### config.mk
export PLATFORM = ihp-sg13g2
export DESIGN_NAME = l2_ring_filler
export DESIGN_NICKNAME = d
export VERILOG_FILES = /design/src/rtl/l2_ring_filler.sv
export SDC_FILE = /design/constraint.sdc
export NUM_CORES = 1
export LEC_CHECK = 0
export BUFFER_PORTS_ARGS = -buffer_cell sg13g2_buf_2
export CORE_MARGIN = 20
export CORE_UTILIZATION = 25
export CTS_BUF_LIST = sg13g2_buf_16
export CTS_CLUSTER_DIAMETER = 120
export CTS_CLUSTER_SIZE = 7
export DETAILED_ROUTE_END_ITERATION = 16
export REMOVE_ABC_BUFFERS = 1
export SETUP_SLACK_MARGIN = 0.02
export SLEW_MARGIN = 0
export SYNTH_ARGS = -nofsm -noshare
export SYNTH_HDL_FRONTEND = slang
export SYNTH_SLANG_ARGS = --single-unit
### constraint.sdc
create_clock -name clk -period 2.71 [get_ports clk]
set_clock_uncertainty 0.2 [all_clocks]
set_input_delay 0 -clock clk [delete_from_list [all_inputs] [get_ports clk]]
set_output_delay 0 -clock clk [all_outputs]
set_load 0.02 [all_outputs]
### src/rtl/l2_ring_filler.sv
`default_nettype none
// ============================================================================
// l2_ring_filler: ring line-fill requester. It takes one L2 miss at a time and
// writes the LINE_SIZE returned beats into the L2 data array.
// Revision: 1.0
// ============================================================================
module l2_ring_filler #(
  parameter int LINE_SIZE  = 8,
  parameter int LINE_BYTES = 64,
  parameter int TIMEOUT    = 1024
) (
  input  logic        clk,
  input  logic        rst,
  input  logic        miss_valid,
  input  logic [63:0] miss_addr,
  output logic        miss_ready,
  output logic        ring_req,
  output logic [63:0] ring_addr,
  input  logic        ring_ready,
  input  logic [63:0] ring_rdata,
  output logic        l2_wr_en,
  output logic [63:0] l2_wr_addr,
  output logic [63:0] l2_wr_data,
  output logic        fill_done,
  output logic        fill_err,
  output logic [63:0] fill_addr,
  output logic        busy
);

  localparam int                BEAT_W    = (LINE_SIZE > 1) ? $clog2(LINE_SIZE) : 1;
  localparam int                TO_W      = $clog2(TIMEOUT);
  localparam logic [63:0]       LINE_MASK = 64'(LINE_BYTES - 1);
  localparam logic [BEAT_W-1:0] LAST_BEAT = BEAT_W'(LINE_SIZE - 1);
  localparam logic [TO_W-1:0]   TO_LIMIT  = TO_W'(TIMEOUT - 1);

  typedef enum logic [1:0] {
    S_IDLE = 2'd0,
    S_REQ  = 2'd1,
    S_DONE = 2'd2,
    S_ERR  = 2'd3
  } state_t;

  state_t            state_q, state_d;
  logic [BEAT_W-1:0] beat_q, beat_d;
  logic [TO_W-1:0]   tcnt_q, tcnt_d;
  logic              miss_ready_q, miss_ready_d;
  logic              ring_req_q, ring_req_d;
  logic [63:0]       ring_addr_q, ring_addr_d;
  logic              l2_wr_en_q, l2_wr_en_d;
  logic [63:0]       l2_wr_addr_q, l2_wr_addr_d;
  logic [63:0]       l2_wr_data_q, l2_wr_data_d;
  logic              fill_done_q, fill_done_d;
  logic              fill_err_q, fill_err_d;
  logic [63:0]       fill_addr_q, fill_addr_d;
  logic              busy_q, busy_d;

  always_comb begin
    state_d      = state_q;
    beat_d       = beat_q;
    tcnt_d       = tcnt_q;
    ring_addr_d  = ring_addr_q;
    l2_wr_en_d   = 1'b0;
    l2_wr_addr_d = l2_wr_addr_q;
    l2_wr_data_d = l2_wr_data_q;
    fill_addr_d  = fill_addr_q;

    case (state_q)
      S_IDLE: begin
        if (miss_valid) begin
          // ring_addr doubles as the latched line base for the whole fill
          ring_addr_d = miss_addr & ~LINE_MASK;
          beat_d      = '0;
          tcnt_d      = '0;
          state_d     = S_REQ;
        end
      end
      S_REQ: begin
        if (ring_ready) begin
          l2_wr_en_d   = 1'b1;
          l2_wr_addr_d = ring_addr_q + (64'(beat_q) << 3);
          l2_wr_data_d = ring_rdata;
          tcnt_d       = '0;
          if (beat_q == LAST_BEAT) begin
            beat_d      = '0;
            fill_addr_d = ring_addr_q;
            state_d     = S_DONE;
          end else begin
            beat_d = beat_q + BEAT_W'(1);
          end
        end else if (tcnt_q == TO_LIMIT) begin
          tcnt_d      = '0;
          beat_d      = '0;
          fill_addr_d = ring_addr_q;
          state_d     = S_ERR;
        end else begin
          tcnt_d = tcnt_q + TO_W'(1);
        end
      end
      S_DONE:  state_d = S_IDLE;
      S_ERR:   state_d = S_IDLE;
      default: state_d = S_IDLE;
    endcase

    // Status outputs are registered decodes of the upcoming state
    miss_ready_d = (state_d == S_IDLE);
    ring_req_d   = (state_d == S_REQ);
    fill_done_d  = (state_d == S_DONE);
    fill_err_d   = (state_d == S_ERR);
    busy_d       = (state_d != S_IDLE);
  end

  always_ff @(posedge clk) begin
    if (rst) begin
      state_q      <= S_IDLE;
      beat_q       <= '0;
      tcnt_q       <= '0;
      miss_ready_q <= 1'b1;
      ring_req_q   <= 1'b0;
      ring_addr_q  <= '0;
      l2_wr_en_q   <= 1'b0;
      l2_wr_addr_q <= '0;
      l2_wr_data_q <= '0;
      fill_done_q  <= 1'b0;
      fill_err_q   <= 1'b0;
      fill_addr_q  <= '0;
      busy_q       <= 1'b0;
    end else begin
      state_q      <= state_d;
      beat_q       <= beat_d;
      tcnt_q       <= tcnt_d;
      miss_ready_q <= miss_ready_d;
      ring_req_q   <= ring_req_d;
      ring_addr_q  <= ring_addr_d;
      l2_wr_en_q   <= l2_wr_en_d;
      l2_wr_addr_q <= l2_wr_addr_d;
      l2_wr_data_q <= l2_wr_data_d;
      fill_done_q  <= fill_done_d;
      fill_err_q   <= fill_err_d;
      fill_addr_q  <= fill_addr_d;
      busy_q       <= busy_d;
    end
  end

  assign miss_ready = miss_ready_q;
  assign ring_req   = ring_req_q;
  assign ring_addr  = ring_addr_q;
  assign l2_wr_en   = l2_wr_en_q;
  assign l2_wr_addr = l2_wr_addr_q;
  assign l2_wr_data = l2_wr_data_q;
  assign fill_done  = fill_done_q;
  assign fill_err   = fill_err_q;
  assign fill_addr  = fill_addr_q;
  assign busy       = busy_q;

endmodule
`default_nettype wire
==> reports/qor.txt, run 1 <==
status -> complete, no violations
Fill cells -> 5,164
hold path start -> miss_addr[9]
top_reg_cell synth -> dfrbpq_1
Crit Reg-Reg Startpoint -> state_q[0]
fin crit period -> 2.09 ns
H-tree depth -> 3
Clock Latency Late Sink -> 0.27 ns
hold_ws -> 0.0779 ns
MaxCap Viol Count -> 0
synth top area cells -> dfrbpq_1 60%, nand2_1 13%, a21oi_1 7.9%
gpl congestion -> 0.618
Crit Path Max Fanout -> 8
Leak -> 3510 nW
Final Setup Violations -> 0
overall routed net length -> 57.0 mm
CP Capture Type -> flip-flop
VDD IR-drop max -> 6780 µV
Startpoint Class -> flip-flop
Post-Syn Area -> 0.0212 mm²
root buf cell -> buf_16
TritonRoute pass-1 iters -> 5
final hold viol count -> 0
fmax -> 478 MHz
share of post-route cells with drive strength above 1 -> 0.216
Ys Warns -> 1
Buffers on Ports -> 372
Tapcells -> 0
Mapped Avg Cell Area -> 18.0 µm²
hold crit path type -> in2reg
DIE AREA -> 0.110 mm²
Top-Level Pins -> 394
Ant. Diodes -> 0
max-fanout violation count -> 0
Vias/cell -> 5.09
Crit Path Category -> reg2reg
fin nets -> 2,174
top cell type by total area after synthesis -> dfrbpq_1
RSZ-0062 raised after global routing -> false
Worst-path clk slew -> 0.02 ns
register area share after synthesis -> 0.605
Arr. time, crit path -> 2.04 ns
DRC violations left -> 0
first-pass GRT wire length -> 85.3 mm
post-CTS sizing -> 0
final non-filler cell total -> 2,043
initial drt markers -> 472
Overall Global Routing Usage -> 0.0673
Initial Utilization -> 0.254
initial antenna violation count -> 0
worst slew pin tran -> 0.516 ns
Reg2Reg Setup Slack -> 0.62 ns
largest net degree at the start of global routing -> 9
Final ANT Viol Nets -> 0
die width -> 331 µm
CTS tree -> built
post-detail-place hpwl -> 43.4 mm
Core ar. -> 0.0836 mm²
total CTS buffers -> 47
post-CTS setup buffers -> 0
synth-to-layout area growth -> 46.2%
Max-slew headroom -> 0.794
fin crit share -> 0.772
Register Area -> 0.0128 mm²
Site Rows -> 76
Synth cell types -> 33
CTS max path bufs -> 3
beginning of the critical path -> state_q[0]
GR Overflow Total -> 0
vias in the first global route -> 10,942
Power Dens Cells -> 321 mW/mm²
multi-input logic area -> 0.00723 mm²
drt wl/cell -> 27.9 µm
register bit total from synthesis -> 262
WP data required -> 2.66 ns
Placed Cells -> 1,853
DR vias -> 10,406
total power -> 9.98 mW
Die Y -> 331 µm
Synth top area share -> 0.605
Max Slew Vio Count -> 0
clock sinks -> 262
Cells after Synth -> 1,181
[Yosys cell counts, types with 7 or more instances]
cell type,instances
buf_1,81
buf_16,7
nor2_1,10
inv_1,9
dfrbpq_1,262
o21ai_1,10
nand3_1,7
nand2_1,376
a21oi_1,186
mux2_1,58
nor2b_1,118
buf_2,15
[path summary, 6_finish.rpt]
| check | end | depth (start not counted) |
|---|---|---|
| worst min register to register | l2_wr_data[18] | 2 |
| worst min-delay path | ring_addr[9] | 4 |
| worst max-delay path | l2_wr_data[63] | 8 |
| worst max register to register | l2_wr_data[63] | 8 |
[registers in the layout, summed over array words and instances (netlist names)]
name        flops
beat_q          3
l2_wr_addr     61
miss_ready      1
fill_addr      58
fill_done       1
ring_addr      58
ring_req        1
l2_wr_en        1
state_q         2
l2_wr_data     64
busy            1
fill_err        1
tcnt_q         10
[critical path, cell delays in order (launching register included)]
cell and delay (ns):
dfrbpq_1 0.22, nor2b_2 0.18, and2_1 0.30, buf_1 0.21, buf_2 0.13, buf_1 0.17
nand2_1 0.09, a21oi_1 0.08, dlygate4sd3_1 0.38
[power by group]
group / switching (mW) / internal [mW]
logic: 0.366 / 0.296
registers: 0.0564 / 5.38
clock network: 1.25 / 2.63
[through the flow]
stage / instance area, µm² / TNS [ns] / util / setup WS [ns]
3_3_place_gp: 26500 / 0 / 0.317 / 0.914
5_1_grt: 31000 / 0 / 0.371 / 0.473
2_1_floorplan: 22100 / -64.48 / - / -0.703
3_5_place_dp: 26500 / 0 / 0.317 / 0.885
4_1_cts: 31000 / 0 / 0.371 / 0.587
6_report: 31000 / 0 / 0.371 / 0.618
[cell type report]
class                      instances  share of cell area
sequential                       262               0.413
clock inverter                     1            0.000351
clock buffer                      49              0.0716
timing repair buffer             643               0.215
inverter                           9             0.00158
tie                              277              0.0648
multi-input combinational        802               0.233
[cell usage in the layout, fill, tap and decap left out, types with 49 or more instances in the layout]
master,instances
buf_2,380
nand2_1,376
dfrbpq_1,262
tiehi,262
a21oi_1,186
dlygate4sd3_1,140
nor2b_1,118
buf_1,117
mux2_1,58
buf_16,49
[cells by family (layout without fill, tap and decap cells)]
kind of cell / after synthesis / after routing / synth area share
AOI/OAI and AO/OA: 204 / 204 / 0.0886
muxes: 60 / 60 / 0.0515
DFF: 262 / 262 / 0.605
other: 2 / 277 / 0.000684
and+or+nand+nor: 536 / 536 / 0.199
buffers and inverters: 115 / 702 / 0.0543
xor gates and xnor gates: 2 / 2 / 0.00137
[metal layers]
| metal | up-vias | wire length [µm] | GRT usage |
|---|---|---|---|
| Metal5 | - | 0 | 0 |
| Metal4 | 0 | 880 | 0.000537 |
| Metal3 | 153 | 26900 | 0.113 |
| Metal2 | 4763 | 29200 | 0.160 |
| Metal1 | 5490 | - | - |
[repair_timing]
item,in CTS,in global routing
setup endpoints to repair,0,0
hold buffers,140,0
hold endpoints to repair,136,0
(Power assumes the default switching activity.)
==> run 2: changes to the inputs <==
Clock period 2.71 ns to 2 ns, I/O delays scaled along.
==> run 2 against run 1 <==
Core utilization up 0.11 points. Wire length up 1.4%. Global-route usage up 0.080 points. Combinational power up 37%. Critical path depth down 2. Die area unchanged. Worst setup slack worse by 0.33 ns. Register-to-register slack worse by 0.33 ns. Sequential cell count unchanged. Fmax up 22%. Total power up 36%.
==> reports/qor.txt, run 2 (synthesized netlist as in run 1, its figures left out) <==
Ant. Diodes -> 0
hold crit path type -> in2reg
fmax -> 584 MHz
Max Slew Vio Count -> 0
setup TNS after final layout -> 0 ns
Clock Latency Late Sink -> 0.27 ns
synth-to-layout area growth -> 46.7%
max-fanout violation count -> 0
GRT Metal2 Usage -> 0.159
design area -> 0.0311 mm²
Vias/cell -> 5.12
initial antenna violation count -> 0
Metal2 Wirelength -> 29.3 mm
Clk network pwr share -> 0.390
CTS max path bufs -> 3
hold_ws -> 0.0811 ns
GR Overflow Total -> 0
CP Capture Type -> flip-flop
Placed Cells -> 1,861
MaxCap Viol Count -> 0
worst slew pin tran -> 0.462 ns
Core ar. -> 0.0836 mm²
Final ANT Viol Nets -> 0
Worst-path clk slew -> 0.02 ns
Initial Utilization -> 0.254
H-tree depth -> 3
fin crit share -> 0.857
total power -> 13.6 mW
Final Util -> 0.373
Top-Level Pins -> 394
largest net degree at the start of global routing -> 9
vias in the first global route -> 11,137
Fill cells -> 5,176
gpl congestion -> 0.624
most used routing layer -> Metal2
Site Rows -> 76
DR WL Metal4 -> 1.18 mm
DRC violations left -> 0
overall routed net length -> 57.8 mm
Die Y -> 331 µm
Routed Metal3 length -> 27.4 mm
most frequent cells in the layout -> 391 x buf_2, 376 x nand2_1, 262 x dfrbpq_1, 262 x tiehi, 186 x a21oi_1
drt wl/cell -> 28.3 µm
switching pwr -> 2.29 mW
final worst slack -> 0.287 ns
fin crit period -> 1.71 ns
Crit Path Max Fanout -> 8
clock sinks -> 262
initial drt markers -> 586
R2R cell count -> 6
root buf cell -> buf_16
most common cell after layout, fill and taps aside -> buf_2
routing usage on Metal4 -> 0.00161
Max-slew headroom -> 0.816
Metal3 Use GR -> 0.116
WP data required -> 1.93 ns
final hold viol count -> 0
Arr. time, crit path -> 1.64 ns
Hold Crit Depth -> 4
DIE AREA -> 0.110 mm²
Leak -> 3500 nW
Tapcells -> 0
Power Dens Cells -> 435 mW/mm²
first-pass GRT wire length -> 86.1 mm
DP Worst Slack -> 0.253 ns
CTS tree -> built
VDD IR-drop max -> 8650 µV
post-detail-place hpwl -> 43.9 mm
die width -> 331 µm
share of post-route cells with drive strength above 1 -> 0.228
RSZ-0062 raised after global routing -> false
Cell Area, Placed -> 0.0268 mm²
Startpoint Class -> flip-flop
sequential share of power -> 0.543
Buffers on Ports -> 372
final non-filler cell total -> 2,043
Crit Path Category -> reg2reg
status -> complete, no violations
DR vias -> 10,465
Final Setup Violations -> 0
Comb pwr share -> 0.067
switching part of the total -> 0.169
total CTS buffers -> 47
max reg flops -> 64
fin nets -> 2,173
TritonRoute pass-1 iters -> 5
Overall Global Routing Usage -> 0.0681
internal power -> 11.3 mW
-- run 2: final timing paths --
check	start	slack, ns	end
min	miss_addr[15]	0.08	ring_addr[15]
max	state_q[0]	0.29	l2_wr_data[28]
min reg2reg	l2_wr_data[50]	0.10	l2_wr_data[50]
max reg2reg	state_q[0]	0.29	l2_wr_data[28]
-- run 2: metal layers --
| layer | share of wire | vias up |
|---|---|---|
| Metal1 | - | 5488 |
| Metal5 | 0 | - |
| Metal4 | 0.020 | 0 |
| Metal3 | 0.47 | 165 |
| Metal2 | 0.51 | 4812 |
-- run 2: final cells by class --
class,count,area [µm²],share of cell area
clock inverters,2,16.3,0.000524
clock buffers,49,2220,0.0714
multi-input cells,802,7230,0.232
flip-flops and latches,262,12800,0.412
repair buffers,642,6770,0.218
inverters,9,49.0,0.00157
tie cells,277,2010,0.0646
-- run 2: critical path: stages (launching register included) --
cell	delay, ns
dfrbpq_1	0.21
nor2b_2	0.17
and2_1	0.42
buf_2	0.22
buf_2	0.15
nand2_1	0.09
a21oi_1	0.12
-- run 2: timing repair --
item                      4_1_cts  5_1_grt
hold buffers                  131        0
resized for setup               0        0
hold endpoints to repair      137        0
setup buffers                   0        0
-- run 2: power by group through the flow --
stage / sequential, mW / combinational [mW] / clock, mW
global placement: 7.41 / 0.727 / 0
global route: 7.37 / 0.997 / 5.57
finish: 7.36 / 0.910 / 5.29
floorplan: 7.47 / 0.252 / 0
detailed placement: 7.41 / 0.733 / 0
CTS: 7.36 / 0.896 / 5.35
==> run 3: changes to the inputs <==
Settings changed: GPL_TIMING_DRIVEN from default to 0.
==> run 3 against run 2 <==
Worst setup slack lost 0.12 ns. Final cell count shrank 0.54%. First-iteration DRC count shrank 3.9%. Core utilization shrank 0.34 points. Wire length grew 9.7%. Global-route usage grew 0.61 points.
==> reports/qor.txt, run 3 (synthesized netlist as in run 1, its figures left out) <==
CTS tree -> built
MaxCap Viol Count -> 0
DR vias -> 10,723
Overall Global Routing Usage -> 0.0742
worst slew pin tran -> 0.295 ns
TritonRoute pass-1 iters -> 4
most frequent cells in the layout -> 392 x buf_2, 376 x nand2_1, 262 x dfrbpq_1, 262 x tiehi, 186 x a21oi_1
Site Rows -> 76
Tapcells -> 0
DP Worst Slack -> -0.345 ns
Final ANT Viol Nets -> 0
Initial Utilization -> 0.254
delay-heaviest family, CP -> buffers and inverters
H-tree depth -> 3
setup TNS after final layout -> 0 ns
final worst slack -> 0.171 ns
WP buf/inv -> 4
Die Y -> 331 µm
first-pass GRT wire length -> 92.2 mm
share of post-route cells with drive strength above 1 -> 0.222
worst-path cell chain -> nor2b_2 > and2_2 > buf_16 > buf_1 > buf_2 > buf_1 > nand2_1 > a21oi_1
post-detail-place hpwl -> 48.2 mm
root buf cell -> buf_16
Crit Path Category -> reg2reg
GR Overflow Total -> 0
DIE AREA -> 0.110 mm²
initial antenna violation count -> 0
CP Capture Type -> flip-flop
overall routed net length -> 63.4 mm
die width -> 331 µm
max-fanout violation count -> 0
CTS max path bufs -> 3
Ant. Diodes -> 0
Clock Latency Late Sink -> 0.27 ns
initial drt markers -> 563
drt wl/cell -> 31.2 µm
final non-filler cell total -> 2,032
Leak -> 3510 nW
vias in the first global route -> 11,079
Startpoint Class -> flip-flop
Power Dens Cells -> 440 mW/mm²
most common cell after layout, fill and taps aside -> buf_2
max reg flops -> 64
Max-slew headroom -> 0.883
Max Slew Vio Count -> 0
fin crit share -> 0.915
hold crit path type -> in2reg
DRC violations left -> 0
synth-to-layout area growth -> 45.3%
largest net degree at the start of global routing -> 9
Top-Level Pins -> 394
critical path's most frequent cell -> buf_1
hold_ws -> 0.0807 ns
fin crit period -> 1.83 ns
status -> complete, no violations
Arr. time, crit path -> 1.77 ns
Crit Path Max Fanout -> 8
WP data required -> 1.94 ns
gpl congestion -> 0.615
clock sinks -> 262
Buffers on Ports -> 372
Final Setup Violations -> 0
fmax -> 547 MHz
Vias/cell -> 5.28
RSZ-0062 raised after global routing -> false
total CTS buffers -> 47
Worst-path clk slew -> 0.02 ns
fin nets -> 2,162
Core ar. -> 0.0836 mm²
critical path's slowest cell -> buf_1
VDD IR-drop max -> 9840 µV
final hold viol count -> 0
CP peak stage delay -> 0.24 ns
Placed Cells -> 1,854
## run 3: changes by cell type in the layout (fill, tap and decap cells not counted)
cell	before	now
and2_1	5	3
buf_16	49	50
buf_1	100	110
dlygate4sd3_1	131	126
and2_2	0	2
buf_2	391	392
buf_4	12	2
buf_8	8	0
## run 3: cell type report
cell class,count,area [µm²]
timing repair buffer,631,6490
clock buffer,49,2220
clock inverter,2,16.3
sequential,262,12800
inverter,9,49.0
multi-input combinational,802,7230
tie,277,2010
fill,5178,52700
## run 3: routing by layer
layer | global-route usage | routed length, µm | vias up
Metal1 | - | - | 5467
Metal3 | 0.124 | 29400 | 222
Metal5 | 0 | 4 | -
Metal2 | 0.176 | 32600 | 5032
Metal4 | 0.00203 | 1460 | 2
## run 3: path summary, 6_finish.rpt
kind	startpoint	endpoint	slack [ns]	depth (start not counted)
max reg2reg	state_q[0]	l2_wr_addr[20]	0.17	8
min	ring_rdata[27]	l2_wr_data[27]	0.08	4
max	state_q[0]	l2_wr_addr[20]	0.17	8
min reg2reg	l2_wr_addr[18]	l2_wr_addr[18]	0.09	2
## run 3: metrics by stage
stage	utilization	area [µm²]	total power, mW
2_1_floorplan	-	22100	7.72
3_3_place_gp	0.305	25500	8.11
3_5_place_dp	0.317	26500	8.16
4_1_cts	0.368	30800	13.6
5_1_grt	0.369	30900	13.9
6_report	0.369	30900	13.6
## run 3: worst register-to-register path: cells and delay by family (launching register included)
family          cells  stage delay (ns)
buf+inv             4             0.78
simple gates        3             0.43
flops               1             0.21
compound gates      1             0.07
## run 3: what timing repair did
item,CTS,global route
pin swaps,0,3
setup endpoints to repair,58,91
hold buffers,126,0
setup buffers,0,5
endpoints found under the hold margin,133,0
resized for setup,12,11
## run 3: power by group
group | total (mW) | switching, mW | internal, mW
registers | 7.36 | 0.0730 | 7.28
logic | 0.930 | 0.537 | 0.393
clock network | 5.30 | 1.73 | 3.57
total | 13.6 | 2.34 | 11.2
